===== src/rtl/addsub_serial.sv =====
// Digit-serial adder/subtractor: processes D bits per cycle, LSB digit first,
// and presents the full result plus carry/overflow flags on completion.
module addsub_serial #(
  parameter int unsigned N    = 8,
  parameter int unsigned D    = 2,
  parameter int unsigned SIGN = 0
) (
  input  logic         clk_i,
  input  logic         rst_i,
  input  logic         start_i,
  input  logic         op_i,
  input  logic [N-1:0] data0_i,
  input  logic [N-1:0] data1_i,
  output logic         busy_o,
  output logic         done_o,
  output logic [N-1:0] data_o,
  output logic         carry_o,
  output logic         over_o
);

  localparam int unsigned ND = N / D;
  localparam int unsigned CW = (ND > 1) ? $clog2(ND) : 1;
  localparam int unsigned DW = D + 1;

  typedef enum logic [1:0] {
    IDLE = 2'd0,
    RUN  = 2'd1,
    DONE = 2'd2
  } state_t;

  state_t        state_q;
  state_t        state_d;
  logic [N-1:0]  a_q;
  logic [N-1:0]  b_q;
  logic [N-1:0]  res_q;
  logic [N-1:0]  res_d;
  logic          op_q;
  logic          carry_q;
  logic [CW-1:0] cnt_q;

  logic [D-1:0]  a_dig;
  logic [D-1:0]  b_dig;
  logic [D:0]    sum_c;
  logic          cin_msb_c;
  logic          last_c;
  logic          accept_c;
  logic          over_c;

  // One digit of the ripple: operand digits are always the low D bits because
  // the operand registers shift right as digits are consumed.
  always_comb begin
    a_dig     = a_q[D-1:0];
    b_dig     = op_q ? ~b_q[D-1:0] : b_q[D-1:0];
    sum_c     = {1'b0, a_dig} + {1'b0, b_dig} + DW'(carry_q);
    cin_msb_c = a_dig[D-1] ^ b_dig[D-1] ^ sum_c[D-1];
    last_c    = (cnt_q == CW'(ND - 1));
    if (SIGN != 0) begin
      over_c = cin_msb_c ^ sum_c[D];
    end else begin
      over_c = op_q ? ~sum_c[D] : sum_c[D];
    end
  end

  // Result digits enter at the top and shift down so they land in place after ND steps.
  generate
    if (D == N) begin : g_full
      assign res_d = sum_c[D-1:0];
    end else begin : g_shift
      assign res_d = {sum_c[D-1:0], res_q[N-1:D]};
    end
  endgenerate

  // Next-state logic; a start is honoured in any state except RUN.
  always_comb begin
    state_d  = state_q;
    accept_c = 1'b0;
    case (state_q)
      IDLE: begin
        if (start_i) begin
          accept_c = 1'b1;
          state_d  = RUN;
        end
      end
      RUN: begin
        if (last_c) begin
          state_d = DONE;
        end
      end
      DONE: begin
        if (start_i) begin
          accept_c = 1'b1;
          state_d  = RUN;
        end else begin
          state_d = IDLE;
        end
      end
      default: state_d = IDLE;
    endcase
  end

  // State register.
  always_ff @(posedge clk_i or posedge rst_i) begin
    if (rst_i) begin
      state_q <= IDLE;
    end else begin
      state_q <= state_d;
    end
  end

  // Datapath: operand load, digit processing and registered outputs.
  always_ff @(posedge clk_i or posedge rst_i) begin
    if (rst_i) begin
      a_q     <= '0;
      b_q     <= '0;
      res_q   <= '0;
      op_q    <= 1'b0;
      carry_q <= 1'b0;
      cnt_q   <= '0;
      busy_o  <= 1'b0;
      done_o  <= 1'b0;
      data_o  <= '0;
      carry_o <= 1'b0;
      over_o  <= 1'b0;
    end else begin
      busy_o <= (state_d == RUN);
      done_o <= (state_d == DONE);
      if (accept_c) begin
        a_q     <= data0_i;
        b_q     <= data1_i;
        op_q    <= op_i;
        carry_q <= op_i;
        cnt_q   <= '0;
        res_q   <= '0;
      end else if (state_q == RUN) begin
        a_q     <= a_q >> D;
        b_q     <= b_q >> D;
        res_q   <= res_d;
        carry_q <= sum_c[D];
        cnt_q   <= cnt_q + CW'(1);
        if (last_c) begin
          data_o  <= res_d;
          carry_o <= sum_c[D];
          over_o  <= over_c;
        end
      end
    end
  end

endmodule


===== config.mk =====
export PLATFORM = asap7
export DESIGN_NAME = addsub_serial
export DESIGN_NICKNAME = d
export VERILOG_FILES = /design/src/rtl/addsub_serial.sv
export SDC_FILE = /design/constraint.sdc
export NUM_CORES = 1
export LEC_CHECK = 0
export BUFFER_PORTS_ARGS = -buffer_cell BUFx4_ASAP7_75t_R
export CAP_MARGIN = 20
export CORE_MARGIN = 1
export CORE_UTILIZATION = 45
export CORNER = TC
export DETAILED_ROUTE_END_ITERATION = 8
export HOLD_SLACK_MARGIN = 5.0
export PLACE_DENSITY = 0.67
export RECOVER_POWER = 100
export SYNTH_ARGS = -nofsm -noshare
export SYNTH_HDL_FRONTEND = slang
export SYNTH_SLANG_ARGS = --single-unit

===== constraint.sdc =====
# times in ps, capacitances in fF
create_clock -name clk_i -period 680 [get_ports clk_i]
set_input_delay 136 -clock clk_i [delete_from_list [all_inputs] [get_ports clk_i]]
set_output_delay 136 -clock clk_i [all_outputs]
set_load 0.5 [all_outputs]

==> flow_metrics.py, run 1 <==
metrics = {
    "min_path": {
        "hold_path.class": "reg2reg",
        "hold_depth": 2,
    },
    "routing": {
        "dr_total_vias": 1734,
        "wl_m2_um": 167,
        "avgViaCountPerCell": 6.08,
        "drc": 0,
        "ant_nets": 0,
        "dr.first_iter.drc_count": 56,
        "dr.pass1.iters": 4,
        "routed_wl_um": 449,
        "wl_m3_um": 206,
        "dr_wl_m4_um": 51,
        "drt-wirelength-per-cell_um": 1.58,
    },
    "yosys": {
        "avgSynthCellArea_um2": 0.160,
        "synth-simple-area-share": 0.110,
        "netlist_area_um2": 26.5,
        "synthCells": 166,
        "synth_compound_area_frac": 0.198,
        "synth_xor_area_frac": 0.0181,
        "synth_comb_area_leader": "compound AO/OA/AOI/OAI gates",
        "synth_cell_types": 24,
        "yosys.area_share.adder": 0.0154,
        "ys_seq_area_frac": 0.543,
        "synth-seq-cells": 38,
        "synth_warnings": 1,
    },
    "sta": {
        "rsz0062_at_grt": "no",
        "hold_viol": 0,
        "relSlewSlack": 0.343,
        "timing.final.crit_share": 0.697,
        "fmax_ghz": 2.11,
        "worst_clock_skew_ps": 5.20,
        "period_needed_ps": 474,
        "tightest_slew_ps": 210,
        "drv_slew": 0,
        "finalSetupViolations": 0,
        "tns_ps": 0,
    },
    "place": {
        "gp_congestion": 0.515,
        "detailed_place_hpwl_um": 309,
        "portBuffers": 31,
    },
    "flow_run": {
        "cap_violations": 0,
    },
    "clocking": {
        "insertion_delay_ps": 53,
        "clkTransAtPathRegs_ps": 32,
        "cts.sinks": 38,
        "ctsHoldBuffers": 0,
        "cts_tree": "built",
        "cts_buffer_depth": 2,
        "cts_setup_buffers": 0,
        "htree_levels": 2,
        "cts-root-buf": "BUFx2",
        "postCtsResizedCells": 0,
        "cts_made_buffers": 5,
    },
    "run_status": {
        "status": "finished, final reports clean",
    },
    "floorplanning": {
        "chipHeight_um": 9.68,
        "ioPinCount": 32,
        "start_util": 0.461,
        "dieArea_um2": 93.7,
        "die_x_um": 9.68,
        "core_um2": 57.6,
        "rows": 28,
    },
    "power_and_ir_drop": {
        "seq_power_share": 0.398,
        "ir_drop_uv": 2930,
        "swShare": 0.344,
        "p_comb_frac": 0.480,
        "p_leak_nw": 19.2,
        "power_switching_w": 0.000115,
        "pwr-share-clk": 0.122,
        "power.internal_w": 0.000218,
        "finalPower_w": 0.000332,
        "power_density_mw_per_mm2": 10300,
    },
    "setup_path": {
        "crit_path_end_kind": "output pin",
        "start_kind": "flip-flop",
        "worstPathRequired_ps": 544,
        "worstPathArrival_ps": 338,
        "ff2ff_setup_slack_ps": 306,
        "ff2ff_path_depth": 3,
        "critPathMaxFanout": 31,
        "critPathKind": "reg2out",
    },
    "cells_and_area": {
        "fin_nets": 251,
        "layout_common_cells": "INVx1, DFFASRHQNx1, TIEHIx1, BUFx4, AND3x1",
        "drive_gt1_frac": 0.332,
        "diodes": 0,
        "utilization": 0.563,
        "layout_commonest_cell": "INVx1",
        "area_delta_synth_final_pct": 22.2,
    },
    "grt": {
        "grt.overflow.total": 0,
        "globalRouteTotalUtil": 0.0632,
        "grt_first_pass_wirelength_um": 722,
        "grt_pass1_vias": 1621,
        "grt_max_degree": 39,
    },
}
[Yosys cell counts]
master / number / area share
AND2x2: 1 / 0.0033
AND3x1: 14 / 0.046
AND4x1: 1 / 0.0038
AO21x1: 2 / 0.0066
AO221x2: 12 / 0.073
AO31x2: 2 / 0.018
AO32x1: 5 / 0.022
AO32x2: 5 / 0.025
BUFx2: 4 / 0.011
BUFx3: 5 / 0.016
BUFx6f: 4 / 0.022
DFFASRHQNx1: 38 / 0.54
FAx1: 2 / 0.015
INVx1: 39 / 0.064
NAND2x1: 1 / 0.0033
NAND2x2: 1 / 0.0055
NOR2x1: 1 / 0.0033
OA21x2: 12 / 0.046
OA31x2: 1 / 0.0082
OR2x2: 1 / 0.0033
OR3x1: 1 / 0.0033
OR4x1: 10 / 0.038
TIEHIx1: 1 / 0.0016
XNOR2x2: 3 / 0.018
[sequential cells by signal, indices dropped and copies added (netlist names)]
name     cells
cnt_q        2
done_o       1
data_o       8
b_q          8
busy_o       1
op_q         1
over_o       1
a_q          8
carry_q      1
carry_o      1
res_q        6
[routing by layer]
metal  vias up  share of wire  global-route usage
M1         650              -                   -
M2         939           0.37               0.145
M3         118           0.46               0.117
M4          27           0.11              0.0261
M5           0          0.053              0.0244
M6           0              0                   0
M7           -              0                   0
[path summary, 6_finish.rpt]
kind | startpoint | end
max in group asynchronous | rst_i | b_q[5]
setup reg to reg | busy_o | data_o[5]
min in group asynchronous | rst_i | data_o[2]
hold / removal | a_q[7] | a_q[7]
setup / recovery | busy_o | busy_o
hold reg to reg | a_q[7] | a_q[7]
[worst max-delay path, stage by stage, from the launching register on]
cell and delay (ps):
DFFASRHQNx1 152, INVx1 80, BUFx4 52
[cell type report]
type	count	area, µm²
fillers	312	25.1
flip-flops and latches	38	14.4
multi-input cells	75	9.01
repair buffers	32	3.24
inverters	39	1.71
tie cells	38	1.66
well taps	56	1.63
clock buffers	7	0.773
[power by group through the flow]
stage	Clock (W)	Sequential [W]	Combinational, W
2_1_floorplan	0	0.000125	0.000149
3_3_place_gp	0	0.000135	0.000159
3_5_place_dp	0	0.000135	0.000161
4_1_cts	0.0000413	0.000133	0.000161
5_1_grt	0.0000429	0.000135	0.000168
6_report	0.0000406	0.000132	0.000159
[metrics by stage]
stage                     std cells  hold WS (ps)  instance area, µm²  setup slack [ps]
after floorplan                 203          66.5                28.2               394
after global placement          278          67.8                31.7               267
after detailed placement        278          68.8                31.7               265
after CTS                       285          67.1                32.5               201
after global routing            285          70.2                32.4               187
final                           285          67.1                32.4               206
[cells by family (layout without fill, tap and decap cells)]
logic type,Yosys count,count (layout)
AND/OR/NAND/NOR,31,31
adder cells (fa/ha/maj),2,2
AO/OA/AOI/OAI,39,39
other,1,38
XOR/XNOR,3,3
flip-flops,38,38
buffers and inverters,52,78
(Power assumes the default switching activity.)
==> run 2, diff against run 1 <==
--- a/config.mk
+++ b/config.mk
@@ -12,7 +12,7 @@
 export CORNER = TC
 export DETAILED_ROUTE_END_ITERATION = 8
 export HOLD_SLACK_MARGIN = 5.0
-export PLACE_DENSITY = 0.67
+export PLACE_DENSITY = 0.7
 export RECOVER_POWER = 100
 export SYNTH_ARGS = -nofsm -noshare
 export SYNTH_HDL_FRONTEND = slang
==> constraint.sdc (replaced) <==
# times in ps, capacitances in fF
create_clock -name clk_i -period 420 [get_ports clk_i]
set_input_delay 84 -clock clk_i [delete_from_list [all_inputs] [get_ports clk_i]]
set_output_delay 84 -clock clk_i [all_outputs]
set_load 0.5 [all_outputs]
==> run 2 against run 1 <==
Sequential power increased by 55%. Global-route usage rose by 0.23 points. Worst hold slack worse by 10 ps. Non-clock buffer count grew 2. Worst setup slack worse by 120 ps. Clock-buffer cell count stayed put. Die area stayed put. Cell count rose by 0.70%. Largest cell class unchanged. Largest power group unchanged.
==> flow_metrics.py, run 2 (synthesis gave the netlist of run 1 again) <==
metrics = {
    "routing": {
        "dr.pass1.iters": 4,
        "ant_nets": 0,
        "routed_wl_um": 450,
        "drt-wirelength-per-cell_um": 1.57,
        "dr.first_iter.drc_count": 49,
        "drc": 0,
        "dr_total_vias": 1754,
        "avgViaCountPerCell": 6.11,
    },
    "power_and_ir_drop": {
        "ir_drop_uv": 3700,
        "finalPower_w": 0.000542,
        "power_density_mw_per_mm2": 16600,
        "p_leak_nw": 19.5,
    },
    "sta": {
        "tightest_slew_ps": 160,
        "rsz0062_at_grt": "no",
        "holdWs_ps": 56.7,
        "worst_clock_skew_ps": 5.39,
        "period_needed_ps": 335,
        "drv_slew": 0,
        "timing.final.crit_share": 0.798,
        "hold_viol": 0,
        "relSlewSlack": 0.500,
        "fmax_ghz": 2.98,
        "tns_ps": 0,
        "finalSetupViolations": 0,
    },
    "cells_and_area": {
        "diodes": 0,
        "fin_nets": 253,
        "area_delta_synth_final_pct": 22.8,
        "reg_top3": "a_q: 8 flops, b_q: 8 flops, data_o: 8 flops",
        "layout_common_cells": "INVx1, DFFASRHQNx1, TIEHIx1, BUFx4, AND3x1",
        "drive_gt1_frac": 0.338,
        "layout_commonest_cell": "INVx1",
        "utilization": 0.566,
    },
    "setup_path": {
        "crit_path_end_kind": "output pin",
        "worstPathRequired_ps": 336,
        "worstPathArrival_ps": 251,
        "critPathKind": "reg2out",
        "start_kind": "flip-flop",
        "critPathMaxFanout": 12,
    },
    "clocking": {
        "postCtsResizedCells": 0,
        "cts_buffer_depth": 2,
        "cts-root-buf": "BUFx2",
        "clkTransAtPathRegs_ps": 34,
        "htree_levels": 2,
        "cts_setup_buffers": 0,
        "cts.sinks": 38,
        "insertion_delay_ps": 52,
        "cts_tree": "built",
        "ctsHoldBuffers": 0,
        "cts_made_buffers": 5,
    },
    "floorplanning": {
        "dieArea_um2": 93.7,
        "chipHeight_um": 9.68,
        "start_util": 0.461,
        "die_x_um": 9.68,
        "ioPinCount": 32,
        "rows": 28,
        "core_um2": 57.6,
    },
    "min_path": {
        "hold_path.class": "in2reg",
    },
    "run_status": {
        "status": "finished, final reports clean",
    },
    "grt": {
        "grt_first_pass_wirelength_um": 755,
        "globalRouteTotalUtil": 0.0655,
        "grt_pass1_vias": 1701,
        "grt.overflow.total": 0,
        "grt_max_degree": 39,
    },
    "place": {
        "gp_congestion": 0.527,
        "detailed_place_hpwl_um": 310,
        "portBuffers": 31,
    },
    "flow_run": {
        "cap_violations": 0,
    },
}
-- run 2: metal layers --
layer,global-route usage,wire length [µm],up-vias,part of all wire
M1,-,-,654,-
M2,0.152,170,979,0.38
M3,0.122,214,91,0.48
M4,0.0221,38,30,0.084
M5,0.0272,27,0,0.060
M6,0,0,0,0
M7,0,0,-,0
-- run 2: final timing paths --
check / startpoint / endpoint / slack, ps / cells after the start
setup reg to reg: op_q / over_o / 119 / 7
min in group asynchronous: rst_i / data_o[3] / 87 / 3
hold / removal: op_i / op_q / 57 / 2
hold reg to reg: b_q[6] / b_q[6] / 66 / 2
setup / recovery: busy_o / busy_o / 85 / 2
max in group asynchronous: rst_i / a_q[3] / 295 / 3
-- run 2: power breakdown --
part | switching [W] | internal [W] | leakage, nW
Clock | 0.0000337 | 0.0000321 | 0.955
Sequential | 0.0000264 | 0.000177 | 6.56
Combinational | 0.000127 | 0.000145 | 11.9
-- run 2: final cells by class --
type	count	area (µm²)
tap	56	1.63
multi-input combinational	75	9.01
clock buffer	7	0.773
inverter	39	1.71
fill	304	25.0
sequential	38	14.4
tie	38	1.66
timing repair buffer	34	3.40
-- run 2: worst max-delay path, cell delays in order, from the launching register on --
cell and delay [ps]:
DFFASRHQNx1 97, INVx1 59, BUFx4 43
-- run 2: per-stage QoR --
stage	setup WS (ps)	cell area, µm²	cells
floorplan	134	28.2	203
global placement	125	31.9	280
detailed placement	124	31.9	280
CTS	77.9	32.7	287
global route	71.9	32.6	287
finish	84.7	32.6	287
==> run 3, diff against run 2 <==
--- a/config.mk
+++ b/config.mk
@@ -12,7 +12,7 @@
 export CORNER = TC
 export DETAILED_ROUTE_END_ITERATION = 8
 export HOLD_SLACK_MARGIN = 5.0
-export PLACE_DENSITY = 0.7
+export PLACE_DENSITY = 0.67
 export RECOVER_POWER = 100
 export SYNTH_ARGS = -nofsm -noshare
 export SYNTH_HDL_FRONTEND = slang
==> constraint.sdc (replaced) <==
# times in ps, capacitances in fF
create_clock -name clk_i -period 320 [get_ports clk_i]
set_input_delay 64 -clock clk_i [delete_from_list [all_inputs] [get_ports clk_i]]
set_output_delay 64 -clock clk_i [all_outputs]
set_load 0.5 [all_outputs]
==> run 3 against run 2 <==
Design area is 1.9% higher. Die area did not move. Combinational power grew 38%. Critical endpoint unchanged.
==> flow_metrics.py, run 3 (synthesis gave the netlist of run 1 again) <==
metrics = {
    "floorplanning": {
        "die_x_um": 9.68,
        "chipHeight_um": 9.68,
        "start_util": 0.461,
        "dieArea_um2": 93.7,
        "ioPinCount": 32,
        "rows": 28,
        "core_um2": 57.6,
    },
    "routing": {
        "ant_nets": 0,
        "routed_wl_um": 451,
        "dr.first_iter.drc_count": 54,
        "avgViaCountPerCell": 5.88,
        "dr_total_vias": 1730,
        "drt-wirelength-per-cell_um": 1.53,
        "drc": 0,
        "dr.pass1.iters": 5,
    },
    "clocking": {
        "htree_levels": 2,
        "insertion_delay_ps": 52,
        "ctsHoldBuffers": 0,
        "clkTransAtPathRegs_ps": 33,
        "postCtsResizedCells": 0,
        "cts.sinks": 38,
        "cts-root-buf": "BUFx2",
        "cts_tree": "built",
        "cts_made_buffers": 5,
        "cts_buffer_depth": 2,
    },
    "sta": {
        "rsz0062_at_grt": "no",
        "tightest_slew_ps": 164,
        "tns_ps": 0,
        "fmax_ghz": 3.48,
        "finalSetupViolations": 0,
        "period_needed_ps": 287,
        "worst_clock_skew_ps": 4.89,
        "timing.final.crit_share": 0.897,
        "relSlewSlack": 0.488,
        "drv_slew": 0,
        "hold_viol": 0,
        "holdWs_ps": 37.3,
    },
    "setup_path": {
        "crit_slowest_cell": "DFFASRHQNx1",
        "path_cells": "INVx1, BUFx2, BUFx4",
        "start_kind": "flip-flop",
        "crit_path_end_kind": "output pin",
        "critPathKind": "reg2out",
        "worstPathArrival_ps": 223,
        "critPathMaxFanout": 11,
        "worstPathRequired_ps": 256,
        "slowest_delay_ps": 82,
    },
    "grt": {
        "grt_first_pass_wirelength_um": 758,
        "grt_max_degree": 39,
        "grt.overflow.total": 0,
        "globalRouteTotalUtil": 0.0659,
        "grt_pass1_vias": 1690,
    },
    "cells_and_area": {
        "layout_commonest_cell": "INVx1",
        "final_cells": 294,
        "reg_top3": "a_q: 8 flops, b_q: 8 flops, data_o: 8 flops",
        "diodes": 0,
        "drive_gt1_frac": 0.357,
        "area_delta_synth_final_pct": 25.2,
        "layout_common_cells": "INVx1, DFFASRHQNx1, TIEHIx1, BUFx4, AND3x1",
        "fin_nets": 259,
    },
    "place": {
        "gp_congestion": 0.524,
        "portBuffers": 31,
        "detailed_place_hpwl_um": 320,
        "place_inst": 283,
    },
    "power_and_ir_drop": {
        "ir_drop_uv": 4780,
        "p_leak_nw": 20.2,
        "power_density_mw_per_mm2": 21900,
    },
    "flow_run": {
        "cap_violations": 0,
    },
    "min_path": {
        "hold_path.class": "in2reg",
    },
    "run_status": {
        "status": "finished, final reports clean",
    },
}
-- run 3: changes by cell type in the layout (fill, tap and decap cells not counted) --
cell    delta
BUFx3      +5
BUFx2      +1
BUFx8      +3
BUFx10     -2
-- run 3: final timing paths --
| kind | startpoint | slack [ps] | to | cells after the start |
|---|---|---|---|---|
| worst max register to register | b_q[0] | 37 | over_o | 7 |
| min in group asynchronous | rst_i | 67 | data_o[1] | 3 |
| worst max-delay path | busy_o | 33 | busy_o | 3 |
| worst min register to register | a_q[7] | 67 | a_q[7] | 2 |
| max in group asynchronous | rst_i | 216 | res_q[3] | 3 |
| worst min-delay path | data0_i[7] | 37 | a_q[7] | 2 |
-- run 3: cell type report --
cell class | count | area (µm²)
Fill cell | 339 | 24.3
Tie cell | 38 | 1.66
Clock buffer | 8 | 0.889
Timing Repair Buffer | 40 | 3.91
Sequential cell | 38 | 14.4
Tap cell | 56 | 1.63
Multi-Input combinational cell | 75 | 9.01
Inverter | 39 | 1.71
-- run 3: where the power goes --
part	switching, W	internal, W	total (W)
clock network	0.0000435	0.0000471	0.0000907
registers	0.0000297	0.000233	0.000262
logic	0.000172	0.000203	0.000376
total	0.000246	0.000483	0.000729
-- run 3: timing repair --
action                                  4_1_cts  5_1_grt
setup buffers                                 0        3
hold endpoints to repair                      0        0
endpoints found under the setup margin        0        1
-- run 3: critical path, delay by kind of cell, from the launching register on --
| family | cells | cell delay (ps) |
|---|---|---|
| flip-flops | 1 | 82 |
| buffers and inverters | 3 | 89 |
-- run 3: through the flow --
stage | setup slack, ps | area [µm²] | total power, W | util
after floorplan | 33.6 | 28.2 | 0.000583 | -
after global placement | 44.5 | 32.2 | 0.000637 | 0.559
after detailed placement | 42.0 | 32.2 | 0.000639 | 0.559
after CTS | 7.63 | 33.1 | 0.000728 | 0.574
after global routing | 21.5 | 33.2 | 0.000758 | 0.577
final | 32.9 | 33.2 | 0.000729 | 0.577
-- run 3: layer usage --
layer	wire length, µm	GRT usage
M2	171	0.149
M3	215	0.125
M4	44	0.0252
M5	20	0.0249
M6	0	0
M7	0	0
